**src/rtl/serial_add_ctrl_if.sv**
```systemverilog
// Handshake and data bundle for serial_add_ctrl.
// The sub select exists only when SERIAL_ADD_SUB_EN is defined.
interface serial_add_ctrl_if #(
  parameter int WIDTH = 8
);
  logic             start;
  logic [WIDTH-1:0] a;
  logic [WIDTH-1:0] b;
  logic             cin;
`ifdef SERIAL_ADD_SUB_EN
  logic             sub;
`endif
  logic             busy;
  logic             done;
  logic [WIDTH-1:0] sum;
  logic             cout;

`ifdef SERIAL_ADD_SUB_EN
  modport master (output start, a, b, cin, sub, input busy, done, sum, cout);
  modport slave  (input start, a, b, cin, sub, output busy, done, sum, cout);
`else
  modport master (output start, a, b, cin, input busy, done, sum, cout);
  modport slave  (input start, a, b, cin, output busy, done, sum, cout);
`endif
endinterface

```
**src/rtl/serial_add_ctrl.sv**
```systemverilog
// Bit-serial adder: one full-adder cell stepped LSB-first over WIDTH bits.
// Optional macro SERIAL_ADD_SUB_EN adds a sub select (a - b, cout = no borrow).
module serial_add_ctrl #(
  parameter int WIDTH = 8
) (
  input logic             clk,
  input logic             rst_n,
  serial_add_ctrl_if.slave bus
);
  localparam int            CW   = (WIDTH > 1) ? $clog2(WIDTH) : 1;
  localparam logic [CW-1:0] LAST = CW'(WIDTH - 1);

  typedef enum logic [1:0] {IDLE, RUN, DONE} state_t;

  state_t           r_state;
  logic [WIDTH-1:0] r_a_sr;
  logic [WIDTH-1:0] r_b_sr;
  logic [WIDTH-1:0] r_s_sr;
  logic [WIDTH-1:0] r_sum;
  logic             r_carry;
  logic             r_cout;
  logic [CW-1:0]    r_cnt;

  logic [WIDTH-1:0] w_b_load;
  logic             w_c_load;
  logic             w_bit;
  logic             w_c;

`ifdef SERIAL_ADD_SUB_EN
  // Subtraction is a + ~b + 1, so the forced carry-in replaces cin.
  assign w_b_load = bus.sub ? ~bus.b : bus.b;
  assign w_c_load = bus.sub | bus.cin;
`else
  assign w_b_load = bus.b;
  assign w_c_load = bus.cin;
`endif

  assign w_bit = r_a_sr[0] ^ r_b_sr[0] ^ r_carry;
  assign w_c   = (r_a_sr[0] & r_b_sr[0]) | (r_carry & (r_a_sr[0] ^ r_b_sr[0]));

  // NOTE: all state uses non-blocking assignment so every register samples
  // the pre-edge values of its neighbours, exactly like the hardware flops.
  always_ff @(posedge clk or negedge rst_n) begin
    if (!rst_n) begin
      // NOTE: the shift registers are plain flops, not a RAM, so resetting
      // them is cheap and keeps an abandoned operation from leaking state.
      r_state <= IDLE;
      r_a_sr  <= '0;
      r_b_sr  <= '0;
      r_s_sr  <= '0;
      r_sum   <= '0;
      r_carry <= 1'b0;
      r_cout  <= 1'b0;
      r_cnt   <= '0;
    end else begin
      case (r_state)
        IDLE, DONE: begin
          if (bus.start) begin
            r_a_sr  <= bus.a;
            r_b_sr  <= w_b_load;
            r_carry <= w_c_load;
            r_cnt   <= '0;
            r_state <= RUN;
          end else begin
            r_state <= IDLE;
          end
        end
        RUN: begin
          r_a_sr  <= r_a_sr >> 1;
          r_b_sr  <= r_b_sr >> 1;
          r_s_sr  <= {w_bit, r_s_sr[WIDTH-1:1]};
          r_carry <= w_c;
          if (r_cnt == LAST) begin
            // Publish the full result, final bit included, in one step.
            r_sum   <= {w_bit, r_s_sr[WIDTH-1:1]};
            r_cout  <= w_c;
            r_state <= DONE;
          end else begin
            r_cnt <= r_cnt + 1'b1;
          end
        end
        default: r_state <= IDLE;
      endcase
    end
  end

  assign bus.busy = (r_state == RUN);
  assign bus.done = (r_state == DONE);
  assign bus.sum  = r_sum;
  assign bus.cout = r_cout;
endmodule

```
**src/flat_wrapper.sv**
```systemverilog
// flat-port wrapper written by rule: the top's interface ports become plain ports
module serial_add_ctrl_flat 
#(
  parameter int WIDTH = 8
)
  (clk, rst_n, bus_start, bus_a, bus_b, bus_cin, bus_busy, bus_done, bus_sum, bus_cout);
  serial_add_ctrl_if #(.WIDTH(WIDTH)) bus_i ();
  input logic clk;
  input logic rst_n;
  input wire logic [$bits(bus_i.start)-1:0] bus_start;
  input wire logic [$bits(bus_i.a)-1:0] bus_a;
  input wire logic [$bits(bus_i.b)-1:0] bus_b;
  input wire logic [$bits(bus_i.cin)-1:0] bus_cin;
  output wire logic [$bits(bus_i.busy)-1:0] bus_busy;
  output wire logic [$bits(bus_i.done)-1:0] bus_done;
  output wire logic [$bits(bus_i.sum)-1:0] bus_sum;
  output wire logic [$bits(bus_i.cout)-1:0] bus_cout;
  assign bus_i.start = bus_start;
  assign bus_i.a = bus_a;
  assign bus_i.b = bus_b;
  assign bus_i.cin = bus_cin;
  assign bus_busy = bus_i.busy;
  assign bus_done = bus_i.done;
  assign bus_sum = bus_i.sum;
  assign bus_cout = bus_i.cout;
  serial_add_ctrl #(.WIDTH(WIDTH)) u_core (.clk(clk), .rst_n(rst_n), .bus(bus_i));
endmodule
```
**config.mk**
```make
export PLATFORM = asap7
export DESIGN_NAME = serial_add_ctrl_flat
export DESIGN_NICKNAME = d
export VERILOG_FILES = /design/src/rtl/serial_add_ctrl_if.sv /design/src/rtl/serial_add_ctrl.sv /design/src/flat_wrapper.sv
export SDC_FILE = /design/constraint.sdc
export NUM_CORES = 1
export LEC_CHECK = 0
export BUFFER_PORTS_ARGS = -buffer_cell BUFx2_ASAP7_75t_R
export CELL_PAD_IN_SITES_DETAIL_PLACEMENT = 1
export CELL_PAD_IN_SITES_GLOBAL_PLACEMENT = 1
export CORE_UTILIZATION = 40
export CORNER = TC
export DETAILED_ROUTE_END_ITERATION = 12
export GPL_TIMING_DRIVEN = 0
export PLACE_DENSITY_LB_ADDON = 0.1
export SLEW_MARGIN = 20
export SYNTH_ARGS = -nofsm -noshare
export SYNTH_HDL_FRONTEND = slang
export SYNTH_SLANG_ARGS = --single-unit
```
**constraint.sdc**
```tcl
# times in ps, capacitances in fF
create_clock -name clk -period 240 [get_ports clk]
set_clock_uncertainty 20 [all_clocks]
set_input_delay 24 -clock clk [delete_from_list [all_inputs] [get_ports clk]]
set_output_delay 24 -clock clk [all_outputs]
set_load 5 [all_outputs]
```
# Word-level counts from Yosys, hierarchy flattened
# Cells that the tools add are included.
# classes
n_mux	12
eq_ne	6
add_sub_neg	1
reduce_logical	6
n_bitwise	5
# op_table
operator	n
case mux 8 bit (2 select lines)	2
two-way mux 8 bit	2
two-way mux 3 bit	2
case mux 3 bit (2 select lines)	1
!= test 2 bit (second input constant)	2
case mux 2 bit (2 select lines)	1
AND reduction 2 bit	2
adder 3 x 1 -> 3 bit (second input constant)	1
equality test 3 bit (second input constant)	1
AND reduction 3 bit	1
AND 1 bit	2
equality test 2 x 1 -> 1 bit (second input constant)	1
equality test 2 bit (second input constant)	1
logical NOT 2 bit	1
two-way mux 1 bit	2
two-way mux 2 bit	1
!= test 2 x 1 -> 1 bit (second input constant)	1
case mux 1 bit (2 select lines)	1
nonzero test 2 bit	1
OR reduction 2 bit	1
bitwise XOR 1 bit	2
bitwise OR 1 bit	1
# totals
input_bits	20
out_inout_bits	11
ff_bits	39
wordCells	38

# Longest topological paths before layout
# depth
word_depth	4
ltp_mapped	5
mapped_depth_nobuf	4

# Least setup slack after synthesis
# No wires, ideal clock.
# synth_path
kind	register to register
startpoint	register u_core.r_state[0]
endpoint	register u_core.r_a_sr[5]
setup_time_ps	20.5
n_path_buf	1
t_arrival_ps	198.7
slack_ps	0.8
path_stages_with_launch	5
synth_period_minus_slack_ps	239.2
required_ps	199.5
path_cell_list	DFFASRHQNx1 NAND2x2 OA21x2 BUFx4f AO221x2
# synth_between
elab_chain_len	4
word_cells_on_any_way	8
cone_classes	3 x eq/ne; 1 x mux; 4 x reduce/logical
# synth_rtl
item	line_no	rtl
start: declaration	serial_add_ctrl.sv:15	state_t r_state;
start signal: assignment	serial_add_ctrl.sv:47	r_state <= IDLE;
start signal: assignment	serial_add_ctrl.sv:63	r_state <= RUN;
start signal: assignment	serial_add_ctrl.sv:65	r_state <= IDLE;
equality test 2 bit or logical NOT 2 bit (tied branches)	serial_add_ctrl.sv:56	case (r_state)
OR reduction 2 bit	serial_add_ctrl.sv:56	
!= test 2 bit (no line) or nonzero test 2 bit (tied branches)	--	
AND reduction 2 bit (no line)	--	
end signal: assignment	serial_add_ctrl.sv:59	r_a_sr <= bus.a;
end signal: assignment	serial_add_ctrl.sv:69	r_a_sr <= r_a_sr >> 1;
end: declaration	serial_add_ctrl.sv:16	logic [WIDTH-1:0] r_a_sr;
# Parallel ways exist; a longest one is shown, timed or not.
# A chain may end at the register's enable or synchronous reset.

# Final worst setup path
# Same ends and word-level chain as after synthesis.

==> results.md <==
* Placed cell areas at 31.9 um2
* Post-route setup slack at -4.71 ps
* WP buf/inv at 3
* Critical Path Sink Type: flop
* #FFs+latches synth at 38
* Post-route ant nets at 0
* Top Family by Delay on Critical Path: buffers and inverters
* Vias in the first global route at 1965
* Max-slew violations at 0
* # rows at 29
* DR DRC count at 0
* Average routed wire per standard cell at 1.63 um
* Final instance area at 36.9 um2
* Mean post-synth cell area at 0.160 um2
* Clock latency on the worst-skew pair at 53 ps
* Die height at 10.1 um
* Final Hold Fails at 0
* Clock transition at the registers of the reported paths at 34 ps
* Peak supply drop at 5.76 mV
* TritonRoute pass-1 iters at 4
* CTS sink cnt at 38
* Post-synth cell types at 28
* Area Growth Syn to Fin at 39.2%
* Crit path time final at 245 ps
* GRT Max-Usage Layer: M2
* Top_reg_cell synth: DFFASRHQNx1
* Worst-path fanout max at 10
* Pre-CTS WS at -18.3 ps
* Worst Max-Slew Pin Slew at 170 ps
* Max_cap viols at 0
* Dpl hpwl at 365 um
* F_max at 4090 MHz
* Root Driver: BUFx2
* Vias/cell at 5.80
* Cell count after synthesis at 166
* Status: finished, violations left
* Grt M3 use at 14.0%
* Die W at 10.1 um
* CTS tree: done
* Pwr per Cell Area at 27400 nW/um2
* Async SR Flop Fraction at 100%
* First-pass GRT wire length at 897 um
* CP required at 256 ps
* Clock Path Buffers at 2
* Placer congestion estimate at 0.505
* Seq/Total Area, Yosys at 54.4%
* Syn. warnings at 1
* Fin Setup TNS at -40.9 ps
* Grt ovf at 0
* Min-delay worst type: input port to flop
* Rel. slew slack at 47.0%
* CP dominant cell by count: BUFx3
* H-tree depth at 2
* Post-Place Cells at 290
* Total wire length at 562 um
* RSZ-0062 raised after global routing: yes
* Crit-path cells: BUFx3 -> BUFx3 -> NAND2x2 -> OA21x2 -> BUFx6f -> AO221x2
* Starting density of the core at 41.8%
* Leakage at 24.6 nW
* Diode count at 0
* PortBufs at 29
* Ports at 31
* CP arrival at 261 ps
* Final setup fails at 14
* Critical path type: flop to flop
* Core ar. at 63.4 um2
* Cell Count, Final, Fillers Out at 345
* Total power at 1.01 mW
* M2 usage at 15.7%
* Failing checks: negative setup slack
* GR Util M4 at 2.23%
* Layout Nets at 307
* Share of post-route cells with drive strength above 1 at 39.7%
* Tot GR Track Use at 7.02%
* Vias post-DR at 2002
* Max incr delay on CP at 66 ps
* Crit share post-route at 102%
* Nature of the critical path startpoint: flop
* Max stage delay cell, worst path: DFFASRHQNx1
* Largest net degree at the start of global routing at 39
* Mapped cell area at 26.5 um2
* Die area at 103 um2
* Initial drt markers at 26
* CTS buffer count at 5
repair_timing:
action | 4_1_cts | 5_1_grt
hold endpoints to repair | 56 | 4
resized for setup | 14 | 4
setup buffers | 11 | 1
hold buffers | 32 | 4
endpoints found under the setup margin | 29 | 33
pin swaps | 2 | 1
registers in the layout, summed over array words and instances (netlist names):
signal,cells
u_core.r_cnt,3
u_core.r_state,2
u_core.r_s_sr,7
u_core.r_carry,1
u_core.r_b_sr,8
u_core.bus.sum,8
u_core.bus.cout,1
u_core.r_a_sr,8
path summary, 6_finish.rpt:
path | to | cells past startpoint | start | slack [ps]
min in group asynchronous | u_core.bus.sum[3] | 3 | rst_n | 6
hold reg to reg | u_core.bus.sum[5] | 1 | u_core.bus.sum[5] | 35
setup reg to reg | u_core.r_a_sr[5] | 6 | u_core.r_state[0] | -5
max in group asynchronous | u_core.r_cnt[2] | 3 | rst_n | 154
hold / removal | u_core.r_b_sr[4] | 4 | bus_b[4] | 2
setup / recovery | u_core.r_a_sr[5] | 6 | u_core.r_state[0] | -5
area by class of cell:
type | count | area [um2]
Tie cell | 38 | 1.66
Tap cell | 58 | 1.69
Fill cell | 475 | 26.6
Multi-Input combinational cell | 82 | 9.56
Buffer | 10 | 1.08
Sequential cell | 38 | 14.4
Clock buffer | 8 | 0.889
Timing Repair Buffer | 77 | 6.02
Inverter | 34 | 1.56
worst reg2reg max path: cells and delay by family, from the launching register on:
family | cells | stage delay, ps
buf+inv | 3 | 71
flops | 1 | 66
compound gates | 2 | 58
simple gates | 1 | 13
cells by family after synthesis:
family | share of synthesized area [%]
AND/OR/NAND/NOR | 14.6
XOR/XNOR | 0.605
other | 0.165
AO/OA/AOI/OAI | 19.9
adder cells (fa/ha/maj) | 0.771
flip-flops | 54.4
buffers and inverters | 9.58
synthesized netlist by cell type (2+ instances only):
library cell  count  area share, %
NAND2x2           2            1.1
AO32x1            3            1.3
INVx1            32            5.3
AO221x1           5            2.8
BUFx3             4            1.3
AND4x1            9            3.5
AO21x1            2           0.66
AOI21x1          16            7.0
AND3x1           23            7.6
AO221x2          10            6.1
DFFASRHQNx1      38             54
OA21x2            2           0.77
BUFx2             5            1.4
placed cells by master (no fill, tap or decap):
cell / netlist / routed
NAND2x2: 2 / 2
AO221x2: 10 / 10
INVx1: 32 / 32
DFFASRHQNx1: 38 / 38
TIEHIx1: 1 / 38
AO221x1: 5 / 5
INVx4: 1 / 1
OR5x1: 1 / 1
AND3x1: 23 / 23
BUFx4f: 1 / 1
AOI21x1: 16 / 16
XOR2x2: 1 / 1
AND4x1: 9 / 9
OAI21x1: 1 / 1
OA31x2: 1 / 1
NOR3x1: 1 / 1
AND5x1: 1 / 1
OR3x1: 1 / 1
OA21x2: 2 / 2
AO32x1: 3 / 3
FAx1: 1 / 1
AO21x1: 2 / 2
BUFx3: 4 / 14
INVx3: 1 / 1
BUFx8: 0 / 3
AND2x4: 0 / 1
BUFx6f: 1 / 7
NOR2x1: 1 / 1
BUFx2: 5 / 70
routing by layer:
layer / routed length, um / share of wire, %
M2: 207 / 37
M6: 0 / 0
M7: 0 / 0
M3: 281 / 50
M4: 49 / 8.7
M5: 23 / 4.1
report_power, final:
part	leakage (nW)	switching, mW	internal [mW]	total, mW
Sequential	6.74	0.0567	0.311	0.368
Combinational	16.8	0.269	0.249	0.518
Clock	1.06	0.0603	0.0628	0.123
through the flow:
step / utilization [%] / hold WS, ps
final: 58.1 / 2.39
after CTS: 57.4 / 0.283
after global routing: 58.1 / -0.364
after detailed placement: 50.3 / 33.7
after floorplan: - / -17.2
after global placement: 50.3 / 33.4
(Power assumes the default switching activity.)
